[src/rtl/unary_operand_driver_if.sv]
// Bundle between unary_operand_driver, its controller and the unary adder.
// Optional UNARY_DRV_CHECK_EN adds the self-check mismatch flag.
interface unary_operand_driver_if #(
    parameter int unsigned W = 4
);
    // Controller side
    logic         start;
    logic [W-1:0] op_a;
    logic [W-1:0] op_b;
    logic         busy;
    logic         done;
    logic [W-1:0] result;
    logic         carry;
`ifdef UNARY_DRV_CHECK_EN
    logic         mismatch;
`endif
    // Adder side
    logic         A;
    logic         B;
    logic         en;
    logic         read_or_write;
    logic         dout;
    logic         C;

    // Driver view
    modport master (
        input  start, op_a, op_b, dout, C,
`ifdef UNARY_DRV_CHECK_EN
        output mismatch,
`endif
        output A, B, en, read_or_write, busy, done, result, carry
    );

    // Environment view (controller plus adder)
    modport slave (
        output start, op_a, op_b, dout, C,
`ifdef UNARY_DRV_CHECK_EN
        input  mismatch,
`endif
        input  A, B, en, read_or_write, busy, done, result, carry
    );
endinterface

[src/rtl/unary_operand_driver.sv]
// Unary operand driver: streams two binary operands to a unary adder as unary
// bursts, waits for the adder's carry to settle, then drains the unary result
// back to binary. Define UNARY_DRV_CHECK_EN to add the result self-check.
module unary_operand_driver #(
    parameter int unsigned W          = 4,
    parameter int unsigned SETTLE_CYC = 3
) (
    input logic                     clk,
    input logic                     rst_n,
    unary_operand_driver_if.master  bus
);
    // Counter must reach 2^W (drain watchdog) and SETTLE_CYC-1.
    localparam int unsigned CntW = W + 1;
    localparam logic [CntW-1:0] WdLast     = CntW'(2 ** W);
    localparam logic [CntW-1:0] SettleLast = CntW'(SETTLE_CYC - 1);

    typedef enum logic [1:0] {StIdle, StSend, StSettle, StDrain} state_e;

    state_e          r_state, w_state_d;
    logic [CntW-1:0] r_cnt, w_cnt_d;
    logic [W-1:0]    r_op_a, w_op_a_d;
    logic [W-1:0]    r_op_b, w_op_b_d;
    logic [W-1:0]    r_acc, w_acc_d;
    logic [W-1:0]    r_result, w_result_d;
    logic            r_carry, w_carry_d;
    logic            r_busy, w_busy_d;
    logic            r_done, w_done_d;
    logic            r_a, w_a_d;
    logic            r_b, w_b_d;
    logic            r_en, w_en_d;
    logic            r_rw, w_rw_d;
    logic [W-1:0]    w_max;
    logic [W-1:0]    w_acc_inc;

    assign w_max     = (r_op_a > r_op_b) ? r_op_a : r_op_b;
    assign w_acc_inc = r_acc + W'(bus.dout);

    // Next-state, counters, accumulator and registered-output next values
    always_comb begin
        w_state_d  = r_state;
        w_cnt_d    = r_cnt;
        w_op_a_d   = r_op_a;
        w_op_b_d   = r_op_b;
        w_acc_d    = r_acc;
        w_result_d = r_result;
        w_carry_d  = r_carry;
        w_busy_d   = r_busy;
        w_done_d   = 1'b0;

        unique case (r_state)
            StIdle: begin
                // A start coinciding with the done pulse is dropped.
                if (bus.start && !r_done) begin
                    w_op_a_d  = bus.op_a;
                    w_op_b_d  = bus.op_b;
                    w_carry_d = 1'b0;
                    w_busy_d  = 1'b1;
                    w_cnt_d   = '0;
                    w_state_d = (bus.op_a == '0 && bus.op_b == '0) ? StSettle : StSend;
                end
            end
            StSend: begin
                w_carry_d = r_carry | bus.C;
                if (r_cnt == CntW'(w_max) - CntW'(1)) begin
                    w_cnt_d   = '0;
                    w_state_d = StSettle;
                end else begin
                    w_cnt_d = r_cnt + CntW'(1);
                end
            end
            StSettle: begin
                w_carry_d = r_carry | bus.C;
                if (r_cnt == SettleLast) begin
                    w_cnt_d   = '0;
                    w_acc_d   = '0;
                    w_state_d = StDrain;
                end else begin
                    w_cnt_d = r_cnt + CntW'(1);
                end
            end
            StDrain: begin
                w_carry_d = r_carry | bus.C;
                w_acc_d   = w_acc_inc;
                // k=0 is the adder's register lag, so a low dout there is not the end.
                if ((r_cnt != '0 && !bus.dout) || r_cnt == WdLast) begin
                    w_result_d = w_acc_inc;
                    w_done_d   = 1'b1;
                    w_busy_d   = 1'b0;
                    w_cnt_d    = '0;
                    w_state_d  = StIdle;
                end else begin
                    w_cnt_d = r_cnt + CntW'(1);
                end
            end
            default: w_state_d = StIdle;
        endcase

        // Stream outputs are registered from the next state and index.
        w_en_d = (w_state_d != StIdle);
        w_rw_d = (w_state_d == StDrain);
        w_a_d  = (w_state_d == StSend) && (w_cnt_d < CntW'(w_op_a_d));
        w_b_d  = (w_state_d == StSend) && (w_cnt_d < CntW'(w_op_b_d));
    end

    // State and output registers
    always_ff @(posedge clk or negedge rst_n) begin
        if (!rst_n) begin
            r_state  <= StIdle;
            r_cnt    <= '0;
            r_op_a   <= '0;
            r_op_b   <= '0;
            r_acc    <= '0;
            r_result <= '0;
            r_carry  <= 1'b0;
            r_busy   <= 1'b0;
            r_done   <= 1'b0;
            r_a      <= 1'b0;
            r_b      <= 1'b0;
            r_en     <= 1'b0;
            r_rw     <= 1'b0;
        end else begin
            r_state  <= w_state_d;
            r_cnt    <= w_cnt_d;
            r_op_a   <= w_op_a_d;
            r_op_b   <= w_op_b_d;
            r_acc    <= w_acc_d;
            r_result <= w_result_d;
            r_carry  <= w_carry_d;
            r_busy   <= w_busy_d;
            r_done   <= w_done_d;
            r_a      <= w_a_d;
            r_b      <= w_b_d;
            r_en     <= w_en_d;
            r_rw     <= w_rw_d;
        end
    end

    assign bus.A             = r_a;
    assign bus.B             = r_b;
    assign bus.en            = r_en;
    assign bus.read_or_write = r_rw;
    assign bus.busy          = r_busy;
    assign bus.done          = r_done;
    assign bus.result        = r_result;
    assign bus.carry         = r_carry;

`ifdef UNARY_DRV_CHECK_EN
    logic [W:0] w_sum;
    logic       w_mismatch_d;
    logic       r_mismatch;

    assign w_sum        = {1'b0, r_op_a} + {1'b0, r_op_b};
    assign w_mismatch_d = w_done_d &&
                          ((w_result_d != w_sum[W-1:0]) || (w_carry_d != w_sum[W]));

    // Self-check flag, valid only in the done cycle
    always_ff @(posedge clk or negedge rst_n) begin
        if (!rst_n) r_mismatch <= 1'b0;
        else        r_mismatch <= w_mismatch_d;
    end

    assign bus.mismatch = r_mismatch;
`endif

endmodule
[src/flat_wrapper.sv]
// flat-port wrapper written by rule: the top's interface ports become plain ports
module unary_operand_driver_flat 
#(
    parameter int unsigned W          = 4,
    parameter int unsigned SETTLE_CYC = 3
)
  (clk, rst_n, bus_start, bus_op_a, bus_op_b, bus_dout, bus_C, bus_A, bus_B, bus_en, bus_read_or_write, bus_busy, bus_done, bus_result, bus_carry);
  unary_operand_driver_if #(.W(W)) bus_i ();
  input logic clk;
  input logic rst_n;
  input wire logic [$bits(bus_i.start)-1:0] bus_start;
  input wire logic [$bits(bus_i.op_a)-1:0] bus_op_a;
  input wire logic [$bits(bus_i.op_b)-1:0] bus_op_b;
  input wire logic [$bits(bus_i.dout)-1:0] bus_dout;
  input wire logic [$bits(bus_i.C)-1:0] bus_C;
  output wire logic [$bits(bus_i.A)-1:0] bus_A;
  output wire logic [$bits(bus_i.B)-1:0] bus_B;
  output wire logic [$bits(bus_i.en)-1:0] bus_en;
  output wire logic [$bits(bus_i.read_or_write)-1:0] bus_read_or_write;
  output wire logic [$bits(bus_i.busy)-1:0] bus_busy;
  output wire logic [$bits(bus_i.done)-1:0] bus_done;
  output wire logic [$bits(bus_i.result)-1:0] bus_result;
  output wire logic [$bits(bus_i.carry)-1:0] bus_carry;
  assign bus_i.start = bus_start;
  assign bus_i.op_a = bus_op_a;
  assign bus_i.op_b = bus_op_b;
  assign bus_i.dout = bus_dout;
  assign bus_i.C = bus_C;
  assign bus_A = bus_i.A;
  assign bus_B = bus_i.B;
  assign bus_en = bus_i.en;
  assign bus_read_or_write = bus_i.read_or_write;
  assign bus_busy = bus_i.busy;
  assign bus_done = bus_i.done;
  assign bus_result = bus_i.result;
  assign bus_carry = bus_i.carry;
  unary_operand_driver #(.W(W), .SETTLE_CYC(SETTLE_CYC)) u_core (.clk(clk), .rst_n(rst_n), .bus(bus_i));
endmodule
[config.mk]
export PLATFORM = ihp-sg13g2
export DESIGN_NAME = unary_operand_driver_flat
export DESIGN_NICKNAME = d
export VERILOG_FILES = /design/src/rtl/unary_operand_driver_if.sv /design/src/rtl/unary_operand_driver.sv /design/src/flat_wrapper.sv
export SDC_FILE = /design/constraint.sdc
export NUM_CORES = 1
export LEC_CHECK = 0
export ABC_AREA = 1
export BUFFER_PORTS_ARGS = -buffer_cell sg13g2_buf_2
export CAP_MARGIN = 15
export CELL_PAD_IN_SITES_DETAIL_PLACEMENT = 0
export CELL_PAD_IN_SITES_GLOBAL_PLACEMENT = 1
export CORE_UTILIZATION = 31
export CTS_BUF_LIST = sg13g2_buf_2
export DETAILED_ROUTE_END_ITERATION = 10
export GPL_ROUTABILITY_DRIVEN = 0
export MAX_ROUTING_LAYER = Metal4
export PLACE_DENSITY_LB_ADDON = 0.1
export SLEW_MARGIN = 20
export SYNTH_ARGS = -nofsm -noshare
export SYNTH_HDL_FRONTEND = slang
export SYNTH_SLANG_ARGS = --single-unit
[constraint.sdc]
create_clock -name clk -period 3.5 [get_ports clk]
set_input_delay 0.7 -clock clk [delete_from_list [all_inputs] [get_ports clk]]
set_output_delay 0.7 -clock clk [all_outputs]
set_load 0.03 [all_outputs]
==> results of run 1 <==
-- layout make-up --
cell class | count | area [µm²]
Sequential cell | 30 | 1470
Clock buffer | 9 | 81.6
Fill cell | 682 | 6420
Timing Repair Buffer | 29 | 252
Multi-Input combinational cell | 166 | 1580
Clock inverter | 2 | 10.9
Inverter | 33 | 187
-- final timing paths --
kind,endpoint,depth (start not counted),startpoint
setup / recovery,u_core.bus.A,17,u_core.r_op_b[3]
hold / removal,u_core.bus.carry,2,u_core.bus.carry
setup reg to reg,u_core.bus.A,17,u_core.r_op_b[3]
hold reg to reg,u_core.bus.carry,2,u_core.bus.carry
max in group asynchronous,u_core.bus.read_or_write,3,rst_n
min in group asynchronous,u_core.bus.result[2],1,rst_n
-- critical path: stages, from the launching register on --
cell and delay (ns):
dfrbpq_1 0.25, xor2_1 0.15, nor2_2 0.06, nand2_2 0.06, nand2_2 0.13, nand2_2 0.06, nand2_2 0.06, nor2_2 0.08
nand2_2 0.06, nand2_1 0.04, nand2_1 0.06, a21oi_2 0.09, nand2_2 0.07, nand2_2 0.06, nand2_2 0.04, a22oi_1 0.20
a21oi_1 0.11, a21oi_1 0.09
-- routing by layer --
| layer | vias up | part of all wire, % | track usage, % |
|---|---|---|---|
| Metal1 | 836 | - | - |
| Metal2 | 666 | 49 | 11.6 |
| Metal3 | 11 | 50 | 8.16 |
| Metal4 | 0 | 1.1 | 0 |
| Metal5 | - | 0 | - |
-- cells by family after synthesis --
family	synth area share [%]
buffers and inverters	5.99
muxes	2.24
DFF	45.4
and+or+nand+nor	30.0
xor gates and xnor gates	5.38
AOI/OAI and AO/OA	11.0
-- state kept, by name (all words and copies together) (netlist names) --
register and flops:
u_core.r_op_b 4, u_core.bus.busy 1, u_core.bus.en 1, u_core.bus.A 1, u_core.r_cnt 5, u_core.r_acc 4, u_core.bus.read_or_write 1, u_core.bus.B 1
u_core.bus.result 4, u_core.r_op_a 4, u_core.bus.done 1, u_core.r_state 2, u_core.bus.carry 1
-- per-stage QoR --
| stage | utilization (%) | setup WS [ns] |
|---|---|---|
| final | 35.8 | 1.70 |
| after global routing | 35.8 | 1.42 |
| after CTS | 35.8 | 1.65 |
| after detailed placement | 34.9 | 1.59 |
| after global placement | 34.9 | 1.60 |
| after floorplan | - | 1.88 |
-- placed cells by master (no fill, tap or decap), types with 3 or more instances in the layout --
master,count
buf_2,32
nor2_2,3
nand2_1,41
nand3_1,16
inv_1,33
o21ai_1,13
nand2_2,20
buf_1,6
nor2b_1,4
dfrbpq_1,30
xor2_1,4
xnor2_1,8
nor4_1,3
mux2_1,4
nor2_1,19
a21oi_1,18
-- power by group --
part,total (W),internal [W],switching (W)
logic,0.000762,0.000282,0.000480
registers,0.000745,0.000668,0.0000776
clock network,0.000129,0.0000518,0.0000769
==> impl_metrics.yaml, run 1 <==
run_status:
  status: "finished, final reports clean"
route:
  wl_metal4_um: 66
  drt.antenna.violating_nets: 0
  post-route-drc-count: 0
  wl_metal2_um: 2970
  route.metal3.wl_um: 3010
  wirelength_um: 6050
  num_vias: 1513
  drt-initial-drc-count: 43
  detail_route.wl_per_cell_um: 22.5
  via_per_inst: 5.62
  dr.pass1.iters: 4
placed_design:
  numPortBuffers: 23
  place_area_um2: 3490
  dp_hpwl_um: 4980
  dp_cells: 258
timing:
  setup_tns_ns: 0
  rsz0062_at_grt: "false"
  setup_violations: 0
  drv_fanout: 0
  fin_skew_ns: 0.0119
  hold_violations: 0
  maxSlewHeadroom_pct: 89.7
  timing_worst_slew_pin_value_ns: 0.257
  worst_hold_slack_ns: 0.293
  fmaxAchievable_mhz: 556
  fin_crit_ns: 1.80
  slew_viol_final: 0
  finalCritPeriodShare_pct: 51.4
floorplan:
  taps: 0
  pin_count: 24
  start_util_pct: 32.4
  rows: 26
  dieWidth_um: 137
  die_y_um: 137
  die_area_um2: 18800
  coreArea_um2: 10000
critical_path:
  r2r_setup_slack_ns: 1.70
  path_class: "reg2reg"
  critPathRequiredTime_ns: 3.62
  critPathMaxFanout: 7
  critPathCaptureType: "register"
  cp.arrival_ns: 1.92
  cp-start-kind: "register"
final_layout:
  fin_nets: 282
  stdcell_area_um2: 3580
  drive_above_1_share_pct: 21.9
  final_cells: 269
  antennaDiodeCount: 0
  syn_to_final_growth_pct: 10.4
synth:
  synth_warnings: 1
  synth_nets: 243
  ys_seq_area_share_pct: 45.4
  synth.most_common_cell: "nand2_1"
  ys_seq_elements: 30
  synth_cell_types: 25
  synth_top_flop_cell: "dfrbpq_1"
  postSynthAreaPerCell_um2: 14.1
  synth_area_leader_cell: "dfrbpq_1"
  synth_area_um2: 3240
  synthCells: 230
  netlist.area_leader.share_pct: 45.4
  synth_common_cells: "41 x nand2_1, 31 x inv_1, 30 x dfrbpq_1, 20 x nand2_2, 19 x nor2_1"
  yosys-top-cells-area: "dfrbpq_1 45%, nand2_1 9.2%, nand2_2 6.7%"
worst_hold_path:
  min_path_type: "reg2reg"
grt:
  grt_pass1_wl_um: 10100
  antenna_found_initial: 0
  gr-total-overflow: 0
  track_usage_pct: 6.74
  first_global_vias: 1692
  grt_max_degree: 9
job:
  cap_violations: 0
power_and_ir_drop:
  p_leak_nw: 411
  powerDensity_nw_per_um2: 457
  max-vdd-ir-drop_mv: 2.82
  total_power_w: 0.00164
clock_network:
  cts.clk_slew.worst_paths_ns: 0.05
  clock_sinks: 30
  cts_buffers: 9
  cts_tree: "done"
  post-cts-setup-buffers: 0
  ctsResizeCount: 0
  h-tree-depth: 3
  clock_latency_ns: 0.25
  ctsHoldBuffers: 0
  cts-root-buf: "buf_2"
  clk_path_buf_depth: 2
No activity file was read; power rests on OpenSTA's default activity.
==> run 2: changes to the inputs <==
clock period = 1.77 ns   (was 3.5 ns; I/O delays follow)
==> run 2 against run 1 <==
Against the previous run:
- global-route usage fell by 0.12 points
- utilization rose by 1.9 points
- clock skew is 0.0015 ns lower
- largest power group unchanged
- non-clock buffer count grew 18
- design area is 5.4% higher
- clock power grew 100%
- count of clock-buffer cells in the layout did not move
- critical endpoint unchanged
==> impl_metrics.yaml, run 2 (synthesized netlist as in run 1, its figures left out) <==
timing:
  setup_tns_ns: 0
  worst_hold_slack_ns: 0.295
  drv_fanout: 0
  fin_skew_ns: 0.0104
  rsz0062_at_grt: "true"
  hold_violations: 0
  maxSlewHeadroom_pct: 90.7
  timing_worst_slew_pin_value_ns: 0.234
  fmaxAchievable_mhz: 575
  fin_crit_ns: 1.74
  setup_slack_ns: 0.0309
  slew_viol_final: 0
  setup_violations: 0
  finalCritPeriodShare_pct: 98.3
power_and_ir_drop:
  power_frac_clock_pct: 7.5
  sw_frac_of_total_pct: 39.6
  p_seq_share_pct: 42.7
  max-vdd-ir-drop_mv: 5.23
  power_frac_comb_pct: 49.8
  p_int_w: 0.00209
  switchingPower_w: 0.00137
  powerDensity_nw_per_um2: 916
  p_leak_nw: 402
critical_path:
  cp-start-kind: "register"
  rr_startpoint: "u_core.r_op_b[2]"
  critPathCaptureType: "register"
  startpoint: "u_core.r_op_b[2]"
  worst_path_most_repeated_cell: "nand2_2"
  critPathRequiredTime_ns: 1.89
  path_cells: "xor2_1, nor2_2, nand2_2, buf_1, nand3_1, nand2_2, nand2_1, nand2_1, nand2_2, nand2_2, a21oi_2, nand2_2, nand2_2, nand2_2, nand2_2, nand2_2, a21oi_2, nand2_2, a21oi_2"
  cp_slowest_stage_delay_ns: 0.22
  cp.arrival_ns: 1.86
  crit_path_top_delay_cell: "dfrbpq_2"
  critPathMaxFanout: 4
  path_class: "reg2reg"
route:
  drt-initial-drc-count: 65
  detail_route.wl_per_cell_um: 22.0
  via_per_inst: 5.59
  num_vias: 1605
  route.metal3.wl_um: 3050
  wl_metal4_um: 17
  wl_metal2_um: 3240
  drt.antenna.violating_nets: 0
  post-route-drc-count: 0
  dr.pass1.iters: 4
  wirelength_um: 6310
final_layout:
  syn_to_final_growth_pct: 16.4
  antennaDiodeCount: 0
  final_cells: 287
  largest_reg_flops: 5
  drive_above_1_share_pct: 26.8
  layout_common_cells: "35 x buf_2, 34 x nand2_1, 33 x inv_1"
  largest_register: "u_core.r_cnt"
  fin_nets: 300
  final_common_cell: "buf_2"
  utilization_pct: 37.7
placed_design:
  dp_cells: 268
  dp_hpwl_um: 5020
  numPortBuffers: 23
  dp_worst_setup_slack_ns: -0.0341
grt:
  first_global_vias: 1729
  grt_max_degree: 9
  gr-total-overflow: 0
  grt_pass1_wl_um: 10100
  antenna_found_initial: 0
  track_usage_pct: 6.63
job:
  cap_violations: 0
floorplan:
  start_util_pct: 32.4
  dieWidth_um: 137
  pin_count: 24
  coreArea_um2: 10000
  die_y_um: 137
  rows: 26
  taps: 0
  die_area_um2: 18800
clock_network:
  clock_sinks: 30
  clk_path_buf_depth: 2
  cts.clk_slew.worst_paths_ns: 0.06
  clock_latency_ns: 0.24
  cts_tree: "done"
  h-tree-depth: 3
  cts_buffers: 9
  cts-root-buf: "buf_2"
worst_hold_path:
  worstHoldStart: "u_core.bus.carry"
  min_path_type: "reg2reg"
run_status:
  status: "finished, final reports clean"
[run 2: cell count changes in the layout (fill, tap and decap cells not counted), sizes merged]
| cell | change |
|---|---|
| buf | +18 |
[run 2: repair_timing]
item	4_1_cts	5_1_grt
setup buffers	3	5
pin swaps	3	11
hold buffers	0	0
gates resized for setup	3	12
setup endpoints to repair	2	3
[run 2: area by class of cell]
cell class	instances	area, µm²
Clock buffer	9	81.6
Clock inverter	2	10.9
Fill cell	671	6230
Inverter	33	187
Multi-Input combinational cell	166	1630
Sequential cell	30	1480
Timing Repair Buffer	47	388
[run 2: final timing paths]
check / cells after the start / endpoint / slack, ns
min in group asynchronous: 1 / u_core.r_cnt[3] / 0.33
max in group asynchronous: 2 / u_core.bus.read_or_write / 1.13
worst min-delay path: 2 / u_core.bus.carry / 0.29
worst max register to register: 19 / u_core.bus.A / 0.03
worst min register to register: 2 / u_core.bus.carry / 0.29
worst max-delay path: 19 / u_core.bus.A / 0.03
[run 2: power by group through the flow]
stage / registers [W] / clock network, W / logic (W)
6_report: 0.00148 / 0.000261 / 0.00172
5_1_grt: 0.00151 / 0.000298 / 0.00192
4_1_cts: 0.00148 / 0.000267 / 0.00161
3_5_place_dp: 0.00149 / 0 / 0.00156
3_3_place_gp: 0.00149 / 0 / 0.00160
2_1_floorplan: 0.00154 / 0 / 0.00109
[run 2: metrics by stage]
stage | instance area (µm²) | total power, W
finish | 3770 | 0.00346
global route | 3770 | 0.00373
CTS | 3690 | 0.00336
detailed placement | 3560 | 0.00305
global placement | 3560 | 0.00309
floorplan | 3240 | 0.00262
[run 2: per-layer routing]
metal   up-vias  part of all wire (%)  global-route usage [%]
Metal4        0                  0.27                       0
Metal1      875                     -                       -
Metal5        -                     0                       -
Metal2      725                    51                    11.2
Metal3        5                    48                    8.14
[run 2: worst max-delay path, delay by kind of cell (launching register included)]
family                 cells  cell delay, ns
AND/OR/NAND/NOR           14            0.93
XOR/XNOR                   1            0.12
flip-flops                 1            0.22
AO/OA/AOI/OAI              3            0.25
buffers and inverters      1            0.10
==> run 3: changes to the inputs <==
CORE_UTILIZATION = 46   (was 31)
==> run 3 against run 2 <==
Against the previous run:
- count of clock-buffer cells in the layout did not move
- non-clock buffer count fell by 4
- global-route usage rose by 1.8 points
- total power barely moved
- critical path type unchanged
- largest power group unchanged
==> impl_metrics.yaml, run 3 (synthesized netlist as in run 1, its figures left out) <==
placed_design:
  dp_worst_setup_slack_ns: -0.00677
  dp_hpwl_um: 4660
  dp_cells: 262
  numPortBuffers: 23
  place_area_um2: 3520
final_layout:
  largest_register: "u_core.r_cnt"
  multiInputGateArea_um2: 1640
  utilization_pct: 56.7
  drive_above_1_share_pct: 29.3
  antennaDiodeCount: 0
  fin_nets: 296
  largest_reg_flops: 5
  syn_to_final_growth_pct: 16.1
  final_cells: 283
  area.sequential_um2: 1480
  final_common_cell: "buf_2"
  fillCellCount: 407
  layout_common_cells: "35 x buf_2, 33 x nand2_1, 33 x inv_1"
  stdcell_area_um2: 3760
power_and_ir_drop:
  powerDensity_nw_per_um2: 919
  max-vdd-ir-drop_mv: 7.00
  p_int_w: 0.00209
  power_frac_clock_pct: 7.4
  switchingPower_w: 0.00137
  sw_frac_of_total_pct: 39.5
  p_leak_nw: 192
  p_seq_share_pct: 43.1
  power_frac_comb_pct: 49.5
route:
  detail_route.wl_per_cell_um: 21.2
  num_vias: 1610
  post-route-drc-count: 0
  drt.antenna.violating_nets: 0
  dr.pass1.iters: 4
  wl_metal4_um: 90
  via_per_inst: 5.69
  drt-initial-drc-count: 98
  route.metal3.wl_um: 2970
  wl_metal2_um: 2950
  wirelength_um: 6010
clock_network:
  cts-root-buf: "buf_2"
  h-tree-depth: 3
  ctsHoldBuffers: 0
  clock_latency_ns: 0.24
  cts_buffers: 9
  cts.clk_slew.worst_paths_ns: 0.05
  clock_sinks: 30
  clk_path_buf_depth: 2
  cts_tree: "done"
critical_path:
  r2r_setup_slack_ns: 0.04
  critPathCaptureType: "register"
  path_class: "reg2reg"
  rr_worst_depth: 17
  startpoint: "u_core.r_op_a[3]"
  critPathMaxFanout: 7
  cp.arrival_ns: 1.85
  rr_startpoint: "u_core.r_op_a[3]"
  critPathRequiredTime_ns: 1.89
  cp-start-kind: "register"
  r2r_end: "u_core.bus.A"
timing:
  fmaxAchievable_mhz: 576
  fin_skew_ns: 0.00506
  worst_hold_slack_ns: 0.287
  rsz0062_at_grt: "true"
  setup_slack_ns: 0.0350
  maxSlewHeadroom_pct: 90.8
  finalCritPeriodShare_pct: 98.0
  hold_violations: 0
  timing_worst_slew_pin_value_ns: 0.230
  slew_viol_final: 0
  setup_violations: 0
  fin_crit_ns: 1.73
  drv_fanout: 0
run_status:
  status: "finished, final reports clean"
grt:
  grt_pass1_wl_um: 9560
  track_usage_pct: 8.46
  gr-total-overflow: 0
  first_global_vias: 1773
  grt_max_degree: 9
  antenna_found_initial: 0
floorplan:
  coreArea_um2: 6630
  rows: 21
  start_util_pct: 48.9
  die_y_um: 119
  taps: 0
  pin_count: 24
  die_area_um2: 14100
  dieWidth_um: 119
worst_hold_path:
  min_path_type: "reg2reg"
  hold_depth: 2
  worstHoldStart: "u_core.bus.carry"
  holdPathEnd: "u_core.bus.carry"
job:
  cap_violations: 0
-- run 3: cell types whose count changed in the layout (fill, tap and decap cells not counted) --
cell	previous run	this run
buf_1	21	17
dfrbpq_1	27	23
dfrbpq_2	3	7
inv_2	1	0
inv_4	1	2
nand2_1	34	33
nand2_2	27	28
nor2_1	18	17
nor2_2	4	5
-- run 3: cell type report --
type | count | share of cell area, %
timing repair buffer | 43 | 9.55
sequential | 30 | 39.4
clock inverter | 2 | 0.289
clock buffer | 9 | 2.17
inverter | 33 | 5.07
multi-input combinational | 166 | 43.5
-- run 3: how the worst max path moves through the flow --
stage               slack, ns            to  cells past startpoint
floorplan                0.26  u_core.bus.A                     17
global placement       -0.001  u_core.bus.A                     16
detailed placement     -0.007  u_core.bus.A                     16
CTS                     0.004  u_core.bus.B                     16
global route            -0.14  u_core.bus.A                     19
finish                   0.04  u_core.bus.A                     17
-- run 3: metal layers --
layer	part of all wire [%]	track usage (%)
Metal5	0	-
Metal4	1.5	0
Metal3	49	11.3
Metal2	49	13.2
-- run 3: what timing repair did --
item	4_1_cts	5_1_grt
setup buffers	1	9
gates resized for setup	0	22
pin swaps	1	11
hold endpoints to repair	0	0
endpoints found under the setup margin	2	3
-- run 3: power by group through the flow --
stage	Combinational, W	Sequential (W)	Clock [W]
global route	0.00192	0.00152	0.000291
global placement	0.00153	0.00149	0
finish	0.00171	0.00149	0.000256
detailed placement	0.00152	0.00149	0
floorplan	0.00109	0.00154	0
CTS	0.00154	0.00148	0.000263
-- run 3: worst max-delay path, cell delays in order (launching register included) --
cell,delay [ns]
dfrbpq_2,0.22
xor2_1,0.13
nor2_2,0.06
nand2_2,0.06
nand2_2,0.14
nand2_2,0.07
nand2_2,0.09
xnor2_1,0.13
nor2_2,0.07
nor2_2,0.04
a21oi_2,0.08
nand2_2,0.07
nand2_2,0.05
nand2_2,0.04
a22oi_1,0.08
buf_2,0.13
a21oi_1,0.09
a21oi_2,0.07
-- run 3: per-stage QoR --
stage	power, W	TNS (ns)
4_1_cts	0.00328	0
5_1_grt	0.00373	-0.264
3_3_place_gp	0.00302	-0.00123
3_5_place_dp	0.00302	-0.00719
2_1_floorplan	0.00262	0
6_report	0.00346	0
